--- src/rtl/scc_pkg.sv ---
// scc_pkg: constants shared by the SCC tone generator, channel sequencer and mixer
package scc_pkg;
  localparam int SCC_CH_NUM = 5;
  localparam int SCC_WAVE_W = 8;
  localparam int SCC_VOL_W  = 4;
  localparam int SCC_MIX_W  = 11;
endpackage

--- src/rtl/scc_channel_mixer_if.sv ---
// scc_channel_mixer_if: channel-slot inputs and mixed-sample outputs of the mixer
interface scc_channel_mixer_if
  import scc_pkg::*;
#(
  parameter int OUT_W = SCC_MIX_W
);
  logic                         active;
  logic [2:0]                   channel_no;
  logic signed [SCC_WAVE_W-1:0] wave_data;
  logic [SCC_VOL_W-1:0]         reg_volume;
  logic                         reg_enable;
  logic signed [OUT_W-1:0]      sound_out;
  logic                         sound_valid;
  modport master (output active, channel_no, wave_data, reg_volume, reg_enable,
                  input sound_out, sound_valid);
  modport slave  (input active, channel_no, wave_data, reg_volume, reg_enable,
                  output sound_out, sound_valid);
endinterface

--- src/rtl/scc_channel_volume.sv ---
// scc_channel_volume: scales a signed wave sample by a 4-bit volume, floored /16, gated by enable
module scc_channel_volume
  import scc_pkg::*;
(
  input  logic signed [SCC_WAVE_W-1:0] wave_data,
  input  logic [SCC_VOL_W-1:0]         reg_volume,
  input  logic                         reg_enable,
  output logic signed [SCC_WAVE_W-1:0] contribution
);
  logic signed [SCC_WAVE_W+SCC_VOL_W-1:0] product;
  assign product = wave_data * $signed({1'b0, reg_volume});
  // dropping the low nibble of a two's-complement product floors toward -inf
  assign contribution = reg_enable ? product[SCC_WAVE_W+SCC_VOL_W-1:SCC_VOL_W] : '0;
endmodule

--- src/rtl/scc_channel_mixer.sv ---
// scc_channel_mixer: scales each channel slot and sums a frame of CH_NUM slots into one sample
module scc_channel_mixer
  import scc_pkg::*;
#(
  parameter int CH_NUM = SCC_CH_NUM,
  parameter int OUT_W  = SCC_MIX_W
)(
  input logic                clk,
  input logic                nreset,
  scc_channel_mixer_if.slave bus
);
  localparam logic [2:0] LAST = 3'(CH_NUM - 1);
  logic signed [SCC_WAVE_W-1:0] contrib, s1_contrib;
  logic [2:0]                   s1_ch;
  logic                         s1_valid;
  logic signed [OUT_W-1:0]      acc, ext, sum;
  scc_channel_volume u_vol (
    .wave_data   (bus.wave_data),
    .reg_volume  (bus.reg_volume),
    .reg_enable  (bus.reg_enable),
    .contribution(contrib)
  );
  assign ext = {{(OUT_W-SCC_WAVE_W){s1_contrib[SCC_WAVE_W-1]}}, s1_contrib};
  assign sum = acc + ext;
  always_ff @(posedge clk or negedge nreset) begin
    if (!nreset) begin
      s1_valid   <= 1'b0;
      s1_ch      <= '0;
      s1_contrib <= '0;
    end else begin
      s1_valid <= bus.active && bus.channel_no <= LAST;
      if (bus.active && bus.channel_no <= LAST) begin
        s1_ch      <= bus.channel_no;
        s1_contrib <= contrib;
      end
    end
  end
  // the last slot publishes acc+contribution without touching acc; slot 0 restarts the frame
  always_ff @(posedge clk or negedge nreset) begin
    if (!nreset) begin
      acc             <= '0;
      bus.sound_out   <= '0;
      bus.sound_valid <= 1'b0;
    end else begin
      bus.sound_valid <= s1_valid && s1_ch == LAST;
      if (s1_valid) begin
        if (s1_ch == 3'd0) acc <= ext;
        else if (s1_ch == LAST) bus.sound_out <= sum;
        else acc <= sum;
      end
    end
  end
endmodule
--- src/flat_wrapper.sv ---
// flat-port wrapper written by rule: the top's interface ports become plain ports
module scc_channel_mixer_flat import scc_pkg::*;
#(
  parameter int CH_NUM = SCC_CH_NUM,
  parameter int OUT_W  = SCC_MIX_W
)
  (clk, nreset, bus_active, bus_channel_no, bus_wave_data, bus_reg_volume, bus_reg_enable, bus_sound_out, bus_sound_valid);
  scc_channel_mixer_if #(.OUT_W(OUT_W)) bus_i ();
  input logic clk;
  input logic nreset;
  input wire logic [$bits(bus_i.active)-1:0] bus_active;
  input wire logic [$bits(bus_i.channel_no)-1:0] bus_channel_no;
  input wire logic [$bits(bus_i.wave_data)-1:0] bus_wave_data;
  input wire logic [$bits(bus_i.reg_volume)-1:0] bus_reg_volume;
  input wire logic [$bits(bus_i.reg_enable)-1:0] bus_reg_enable;
  output wire logic [$bits(bus_i.sound_out)-1:0] bus_sound_out;
  output wire logic [$bits(bus_i.sound_valid)-1:0] bus_sound_valid;
  assign bus_i.active = bus_active;
  assign bus_i.channel_no = bus_channel_no;
  assign bus_i.wave_data = bus_wave_data;
  assign bus_i.reg_volume = bus_reg_volume;
  assign bus_i.reg_enable = bus_reg_enable;
  assign bus_sound_out = bus_i.sound_out;
  assign bus_sound_valid = bus_i.sound_valid;
  scc_channel_mixer #(.CH_NUM(CH_NUM), .OUT_W(OUT_W)) u_core (.clk(clk), .nreset(nreset), .bus(bus_i));
endmodule
--- config.mk ---
export PLATFORM = asap7
export DESIGN_NAME = scc_channel_mixer_flat
export DESIGN_NICKNAME = d
export VERILOG_FILES = /design/src/rtl/scc_pkg.sv /design/src/rtl/scc_channel_mixer_if.sv /design/src/rtl/scc_channel_volume.sv /design/src/rtl/scc_channel_mixer.sv /design/src/flat_wrapper.sv
export SDC_FILE = /design/constraint.sdc
export NUM_CORES = 1
export LEC_CHECK = 0
export ABC_CLOCK_PERIOD_IN_PS = 420
export BUFFER_PORTS_ARGS = -buffer_cell BUFx2_ASAP7_75t_R
export CORE_UTILIZATION = 30
export CORNER = BC
export CTS_CLUSTER_SIZE = 30
export DETAILED_ROUTE_END_ITERATION = 7
export GPL_TIMING_DRIVEN = 0
export SLEW_MARGIN = 20
export SYNTH_ARGS = -nofsm -noshare
export SYNTH_HDL_FRONTEND = slang
export SYNTH_SLANG_ARGS = --single-unit
--- constraint.sdc ---
# times in ps, capacitances in fF
create_clock -name clk -period 420 [get_ports clk]
set_clock_uncertainty 10 [all_clocks]
set_input_delay 63 -clock clk [delete_from_list [all_inputs] [get_ports clk]]
set_output_delay 63 -clock clk [all_outputs]
set_load 2 [all_outputs]
==> results_dict.tcl, run 1 <==
set metrics [dict create \
    vias 3190 \
    pin_count 31 \
    ant_nets 0 \
    relSlewSlack 0.653 \
    leakage_uw 0.0309 \
    setup_viol 0 \
    grt_pass1_vias 3020 \
    crit_arrival_ps 422 \
    worst-path-max-fanout 10 \
    ff2ff_path_depth 11 \
    ctsResizeCount 0 \
    totalWireLength_microns 763 \
    rsz0062_at_grt "no" \
    die-height_microns 14.6 \
    path_clk_slew_ps 17 \
    path_class "input pin to register" \
    tns_ps 0 \
    place.gp.congestion 0.523 \
    timing.final.crit_share 0.960 \
    cts-htree-levels 2 \
    core_area_sq_um 156 \
    hold_viol_final 0 \
    ir_drop_mv 2.81 \
    crit_start "bus_reg_volume[2]" \
    worst_pin_slew_ps 111 \
    r2r_slack_ps 110 \
    rows 46 \
    syn_avg_cell_area_sq_um 0.131 \
    grt.overflow.total 0 \
    grt_first_pass_wirelength_microns 1330 \
    p_total_uw 814 \
    drt-m2-wl_microns 318 \
    status "finished clean" \
    synth-main-ff-cell "DFFASRHQNx1" \
    ctsRootBufferMaster "BUFx4" \
    fin_crit_ps 403 \
    post_drt_via_cell_ratio 6.09 \
    synth_cells 363 \
    max-clock-path-buffers 2 \
    yosys.area.top_type "DFFASRHQNx1" \
    maxCapViolations 0 \
    grtUsageTotal 0.0461 \
    worstSetupStartpointType "input pin" \
    numCtsBuffers 5 \
    cts.sinks 35 \
    timing.rr.end "u_core.acc[10]" \
    grt_start_max_net_pins 36 \
    drive_above_1_share 0.354 \
    place_ws_ps -30.0 \
    seq_area_frac_synth 0.280 \
    cts_tree "done" \
    cts_hold_buf 0 \
    cp-end-kind "register" \
    n_antenna_cell 0 \
    yosysWarnings 1 \
    fin_ws_ps 16.6 \
    drc 0 \
    wl_m3_microns 380 \
    ys_types 42 \
    worstSkewPairLatency_ps 41 \
    clock.fmax_ghz 2.48 \
    dieWidth_microns 14.6 \
    postSynth.asyncResetShare 1.00 \
    nNetsFinal 467 \
    yosys_register_bits 35 \
    r2r-start "u_core.s1_contrib[1]" \
    port_buffers 27 \
    dr.pass1.iters 3 \
    powerDensity_mw_per_mm2 14900 \
    dp_hpwl_microns 617 \
    cp-endpoint "u_core.s1_contrib[6]" \
    cts_setup_buffers 0 \
    dr_wl_m4_microns 51 \
    hold_class "input pin to register" \
    netlist_area_sq_um 47.4 \
    required_ps 438 \
    initial_core_util 0.305 \
    wl_per_cell_microns 1.46 \
    netlist.area_leader.share 0.280 \
    area_growth_pct 15.0 \
    drt_iter0_markers 113 \
    design.die.area_sq_um 212 \
    synth_area_leaders "DFFASRHQNx1 28%, XNOR2x2 7.4%, FAx1 7.3%" \
    n_fill_cell 740 \
    slew_viol_final 0 \
]
==> per-layer routing <==
layer	up-vias	share of wire	track usage
M3	104	0.50	0.0933
M7	-	0	0
M4	10	0.067	0.0137
M6	0	0	0
M1	1277	-	-
M5	0	0.014	0.00822
M2	1799	0.42	0.108
==> cells in the final DEF (no fill, tap or decap), drive strengths merged, types with 6 or more instances in the layout <==
master / synthesis / final
OA21: 15 / 15
AO32: 6 / 6
BUF: 16 / 50
FA: 17 / 17
AO22: 12 / 12
XOR2: 7 / 7
AND3: 18 / 18
OR2: 9 / 9
INV: 59 / 60
DFFASRHQN: 35 / 35
AND2: 27 / 27
AO21: 21 / 21
OR3: 13 / 13
NAND2: 22 / 22
XNOR2: 25 / 25
MAJ: 6 / 6
TIEHI: 1 / 35
NOR2: 11 / 11
AO221: 9 / 9
==> synthesized netlist by cell type (6+ instances only) <==
cell / number
XOR2x2: 7
OA21x2: 15
AO22x1: 11
DFFASRHQNx1: 35
MAJx2: 6
AO221x1: 9
AND2x2: 25
OR2x2: 9
AO21x1: 21
BUFx2: 8
AO32x1: 6
XNOR2x2: 22
OR3x1: 13
NOR2x1: 11
FAx1: 17
NAND2x1: 21
AND3x1: 18
INVx1: 57
==> sequential cells by signal (all words and copies together), names as in the netlist <==
register and cells:
u_core.bus.sound_out 11, u_core.s1_valid 1, u_core.acc 11, u_core.bus.sound_valid 1, u_core.s1_contrib 8, u_core.s1_ch 3
==> final cells by class <==
type                            instances  area (sq um)  share of cell area
Multi-Input combinational cell        252          30.0               0.550
Sequential cell                        35          13.3               0.243
Tap cell                               92          2.68              0.0492
Inverter                               59          2.61              0.0479
Timing Repair Buffer                   27          1.97              0.0361
Tie cell                               35          1.53              0.0281
Buffer                                 16          1.50              0.0275
Clock buffer                            7         0.919              0.0168
Clock inverter                          1        0.0729             0.00134
==> critical path, stage by stage <==
cell	delay [ps]
BUFx2	18
BUFx2	26
AND2x2	19
XNOR2x2	26
FAx1	28
INVx1	14
FAx1	42
FAx1	35
FAx1	28
MAJx2	28
MAJx2	22
MAJx2	21
OAI21x1	12
AND4x1	22
AO221x1	15
==> cell families after synthesis <==
| logic type | Yosys count | share of synthesized area |
|---|---|---|
| xor gates and xnor gates | 32 | 0.109 |
| other | 1 | 0.000923 |
| AOI/OAI and AO/OA | 87 | 0.219 |
| adders and majority gates | 23 | 0.0898 |
| buffers and inverters | 75 | 0.0868 |
| DFF | 35 | 0.280 |
| and+or+nand+nor | 110 | 0.214 |
==> per-stage QoR <==
step | instances | util | area [sq um] | hold slack [ps]
4_1_cts | 524 | 0.350 | 54.5 | 24.4
2_1_floorplan | 397 | - | 48.9 | 35.6
3_3_place_gp | 516 | 0.344 | 53.5 | 37.7
5_1_grt | 524 | 0.350 | 54.5 | 23.7
3_5_place_dp | 516 | 0.344 | 53.5 | 38.1
6_report | 524 | 0.350 | 54.5 | 25.2
==> report_power, final <==
group / switching, uW / internal, uW
registers: 44.6 / 187
logic: 220 / 262
clock network: 44.9 / 56.4
==> how the worst min path moves through the flow <==
stage                            start                      end  slack (ps)  depth (start not counted)
5_1_grt              bus_channel_no[1]          u_core.s1_ch[1]          24                          2
4_1_cts              bus_channel_no[1]          u_core.s1_ch[1]          24                          2
3_5_place_dp   u_core.bus.sound_out[1]  u_core.bus.sound_out[1]          38                          2
2_1_floorplan            u_core.acc[2]            u_core.acc[2]          36                          1
6_report             bus_channel_no[0]          u_core.s1_ch[0]          25                          2
3_3_place_gp   u_core.bus.sound_out[2]  u_core.bus.sound_out[2]          38                          2
(Power assumes the default switching activity.)
==> run 2: changes to the inputs <==
Settings changed: BUFFER_PORTS_ARGS -buffer_cell BUFx2_ASAP7_75t_R to unset, CELL_PAD_IN_SITES_DETAIL_PLACEMENT set to 0, CELL_PAD_IN_SITES_GLOBAL_PLACEMENT set to 1, DONT_BUFFER_PORTS set to 1, PLACE_DENSITY_LB_ADDON set to 0.1.
==> run 2 against run 1 <==
Compared with the run above: maximum frequency rose by 5.4%; via count down 2.7%; register-to-register slack hardly changed; combinational power decreased by 5.4%; routed wire length up 13%; largest cell class unchanged; highest routed layer unchanged.
==> results_dict.tcl, run 2 (synthesized netlist as in run 1, its figures left out) <==
set metrics [dict create \
    drt-m2-wl_microns 344 \
    ant_nets 0 \
    hold_class "input pin to register" \
    totalWireLength_microns 860 \
    ctsResizeCount 0 \
    grtUsageTotal 0.0525 \
    numCtsBuffers 5 \
    holdPathStages 1 \
    dp_hpwl_microns 688 \
    grt_pass1_vias 2960 \
    leakage_uw 0.0296 \
    worstSetupStartpointType "input pin" \
    required_ps 438 \
    ff2ff_path_depth 11 \
    cts_tree "done" \
    vias 3103 \
    p_total_uw 782 \
    status "finished clean" \
    fin_crit_ps 383 \
    setup_viol 0 \
    worstSkewPairLatency_ps 42 \
    ir_drop_mv 2.86 \
    core_area_sq_um 156 \
    wl_per_cell_microns 1.73 \
    hold_viol_final 0 \
    nNetsFinal 441 \
    worst_pin_slew_ps 114 \
    powerDensity_mw_per_mm2 14900 \
    max-clock-path-buffers 2 \
    dr.pass1.iters 4 \
    cts-htree-levels 2 \
    pin_count 31 \
    rsz0062_at_grt "no" \
    grt_first_pass_wirelength_microns 1440 \
    drt_iter0_markers 102 \
    highest_layer "M5" \
    crit_arrival_ps 401 \
    n_antenna_cell 0 \
    dieWidth_microns 14.6 \
    place.gp.congestion 0.518 \
    grt.overflow.total 0 \
    cts_setup_buffers 0 \
    design.die.area_sq_um 212 \
    maxCapViolations 0 \
    slew_viol_final 0 \
    drive_above_1_share 0.313 \
    cts.sinks 35 \
    cp-end-kind "register" \
    final_common_cell "INVx1" \
    rows 46 \
    area_growth_pct 10.8 \
    dr_wl_m4_microns 52 \
    timing.final.crit_share 0.911 \
    initial_core_util 0.305 \
    final_cell_mix "57 x INVx1, 35 x DFFASRHQNx1, 35 x TIEHIx1" \
    worst-path-max-fanout 10 \
    fin_util 0.338 \
    cts_hold_buf 1 \
    die-height_microns 14.6 \
    clock.fmax_ghz 2.61 \
    grt_start_max_net_pins 36 \
    relSlewSlack 0.644 \
    post_drt_via_cell_ratio 6.23 \
    reg.largest.list "u_core.acc x11, u_core.bus.sound_out x11, u_core.s1_contrib x8" \
    n_fill_cell 807 \
    ctsRootBufferMaster "BUFx4" \
    wl_m3_microns 439 \
    port_buffers 0 \
    drc 0 \
    path_clk_slew_ps 17 \
    path_class "input pin to register" \
]
[run 2: changes by cell type in the layout (fill, tap and decap cells not counted), sizes merged]
cell and change:
BUF -25, INV -1
[run 2: final cells by class]
type,instances,area [sq um],area share
multi-input combinational,252,30.0,0.571
sequential,35,13.3,0.253
tap,92,2.68,0.0511
inverter,59,2.61,0.0497
tie,35,1.53,0.0292
buffer,16,1.50,0.0286
clock buffer,8,0.889,0.0169
timing repair buffer,1,0.0729,0.00139
[run 2: power breakdown]
| part | internal (uW) | switching (uW) | total [uW] |
|---|---|---|---|
| logic | 243 | 213 | 456 |
| clock network | 50.5 | 43.4 | 93.9 |
| registers | 187 | 44.6 | 232 |
[run 2: path summary, 6_finish.rpt]
| check | from | end | slack (ps) |
|---|---|---|---|
| worst max-delay path | bus_reg_volume[2] | u_core.s1_contrib[6] | 37 |
| worst min-delay path | bus_channel_no[0] | u_core.s1_ch[0] | 10 |
| worst max register to register | u_core.s1_contrib[1] | u_core.acc[10] | 110 |
| worst min register to register | u_core.bus.sound_out[9] | u_core.bus.sound_out[9] | 38 |
| max in group asynchronous | nreset | u_core.s1_ch[1] | 348 |
| min in group asynchronous | nreset | u_core.bus.sound_out[10] | 29 |
[run 2: through the flow]
stage,hold slack [ps],instance area [sq um],TNS (ps),instances,setup slack (ps)
finish,10.4,52.5,0,498,37.5
floorplan,35.6,48.9,0,397,7.89
detailed placement,36.9,51.6,-8.99,489,-8.99
global placement,37.0,51.6,-9.25,489,-9.25
global route,8.07,52.5,0,498,26.8
CTS,9.27,52.5,0,498,35.3
[run 2: worst max-delay path, cell delays in order]
cell and delay (ps):
BUFx2 21, AND2x2 19, XNOR2x2 26, FAx1 29
INVx1 14, FAx1 42, FAx1 35, FAx1 28
MAJx2 28, MAJx2 22, MAJx2 21, OAI21x1 12
AND4x1 22, AO221x1 15
[run 2: metal layers]
layer	GRT usage	vias up
M6	0	0
M1	-	1227
M4	0.0152	20
M7	0	-
M2	0.112	1762
M5	0.0166	0
M3	0.110	94
==> run 3: changes to the inputs <==
Settings changed: PLACE_DENSITY_LB_ADDON 0.1 to 0.25.
==> run 3 against run 2 <==
Compared with the run above: non-clock buffer count stayed put; clock power is 3.8% higher; first-iteration DRC count is 35% higher; cell count is 0.20% lower; worst setup slack worse by 0.58 ps; power is 0.29% higher; maximum frequency is 0.15% lower; register-to-register slack hardly changed; hold slack better by 0.52 ps; largest power group unchanged.
==> results_dict.tcl, run 3 (synthesized netlist as in run 1, its figures left out) <==
set metrics [dict create \
    status "finished clean" \
    die-height_microns 14.6 \
    holdPathStages 1 \
    numCtsBuffers 5 \
    totalWireLength_microns 814 \
    cts_hold_buf 1 \
    area_growth_pct 10.9 \
    clock.fmax_ghz 2.61 \
    slew_viol_final 0 \
    initial_core_util 0.305 \
    grt_pass1_vias 2944 \
    final_cell_mix "57 x INVx1, 35 x DFFASRHQNx1, 35 x TIEHIx1" \
    setup_viol 0 \
    fin_util 0.338 \
    ctsRootBufferMaster "BUFx4" \
    leakage_uw 0.0297 \
    cts_tree "done" \
    dieWidth_microns 14.6 \
    ff2ff_path_depth 11 \
    n_antenna_cell 0 \
    timing.final.crit_share 0.912 \
    r2r-start "u_core.s1_contrib[1]" \
    path_clk_slew_ps 16 \
    worstSkewPairLatency_ps 42 \
    rsz0062_at_grt "no" \
    grt_first_pass_wirelength_microns 1390 \
    drc 0 \
    holdCritStartpoint "bus_channel_no[1]" \
    hold_class "input pin to register" \
    place.gp.congestion 0.522 \
    relSlewSlack 0.650 \
    reg.largest.list "u_core.acc x11, u_core.bus.sound_out x11, u_core.s1_contrib x8" \
    worst_pin_slew_ps 112 \
    ant_nets 0 \
    ir_drop_mv 2.72 \
    rows 46 \
    grtUsageTotal 0.0496 \
    maxCapViolations 0 \
    dp_hpwl_microns 656 \
    core_area_sq_um 156 \
    multi_input_area_sq_um 30.0 \
    wl_per_cell_microns 1.64 \
    timing.rr.end "u_core.acc[10]" \
    cts_setup_buffers 0 \
    crit_arrival_ps 402 \
    pin_count 31 \
    cts.sinks 35 \
    hold_viol_final 0 \
    n_fill_cell 781 \
    nNetsFinal 441 \
    powerDensity_mw_per_mm2 14900 \
    fin_crit_ps 383 \
    r2r_slack_ps 110 \
    dr.pass1.iters 4 \
    cp-end-kind "register" \
    drive_above_1_share 0.311 \
    required_ps 439 \
    hold_end "u_core.s1_ch[1]" \
    final_common_cell "INVx1" \
    drt_iter0_markers 138 \
    cts-htree-levels 2 \
    port_buffers 0 \
    max-clock-path-buffers 2 \
    grt.overflow.total 0 \
    ctsResizeCount 0 \
    vias 3095 \
    design.die.area_sq_um 212 \
    grt_start_max_net_pins 36 \
    worstSetupStartpointType "input pin" \
    post_drt_via_cell_ratio 6.23 \
    final-seq-area_sq_um 13.3 \
    p_total_uw 784 \
    path_class "input pin to register" \
    worst-path-max-fanout 9 \
]
run 3: cell types whose count changed in the layout (fill, tap and decap cells not counted):
cell / before / now
BUFx2: 11 / 9
BUFx8: 0 / 1
run 3: how the worst max path moves through the flow:
| stage | slack, ps | to | from | cells past startpoint |
|---|---|---|---|---|
| finish | 37 | u_core.s1_contrib[6] | bus_wave_data[2] | 14 |
| floorplan | 8 | u_core.s1_contrib[6] | bus_wave_data[2] | 14 |
| global route | 24 | u_core.s1_contrib[6] | bus_wave_data[2] | 14 |
| detailed placement | -11 | u_core.s1_contrib[6] | bus_wave_data[2] | 14 |
| CTS | 33 | u_core.s1_contrib[6] | bus_wave_data[2] | 14 |
| global placement | -7 | u_core.s1_contrib[6] | bus_wave_data[2] | 14 |
run 3: metal layers:
metal	vias to the layer above	GRT usage	wire [microns]
M1	1226	-	-
M2	1763	0.113	338
M3	94	0.0997	403
M4	12	0.0141	50
M5	0	0.0149	21
M6	0	0	0
M7	-	0	0
run 3: power by group:
group	internal (uW)	leakage, uW	switching (uW)
Clock	55.1	0.000761	42.4
Combinational	243	0.0249	212
Sequential	187	0.00400	44.9
Total	485	0.0297	299
run 3: metrics by stage:
step	setup slack [ps]	TNS, ps	std cells	hold WS (ps)	area, sq um
finish	36.9	0	497	10.9	52.5
global route	24.1	0	497	9.72	52.5
CTS	33.2	0	497	10.4	52.5
detailed placement	-11.2	-11.2	489	37.0	51.6
global placement	-7.36	-7.36	489	37.0	51.6
floorplan	7.89	0	397	35.6	48.9
run 3: final cells by class:
class,count,share of cell area
tap,92,0.0511
sequential,35,0.252
clock buffer,7,0.0175
buffer,16,0.0286
multi-input combinational,252,0.570
tie,35,0.0291
inverter,59,0.0497
timing repair buffer,1,0.00139
run 3: critical path, stage by stage:
cell and delay (ps):
BUFx2 20, AND2x2 20, XNOR2x2 26, FAx1 29, INVx1 14, FAx1 43
FAx1 35, FAx1 29, MAJx2 28, MAJx2 22, MAJx2 21, OAI21x1 12
AND4x1 22, AO221x1 15
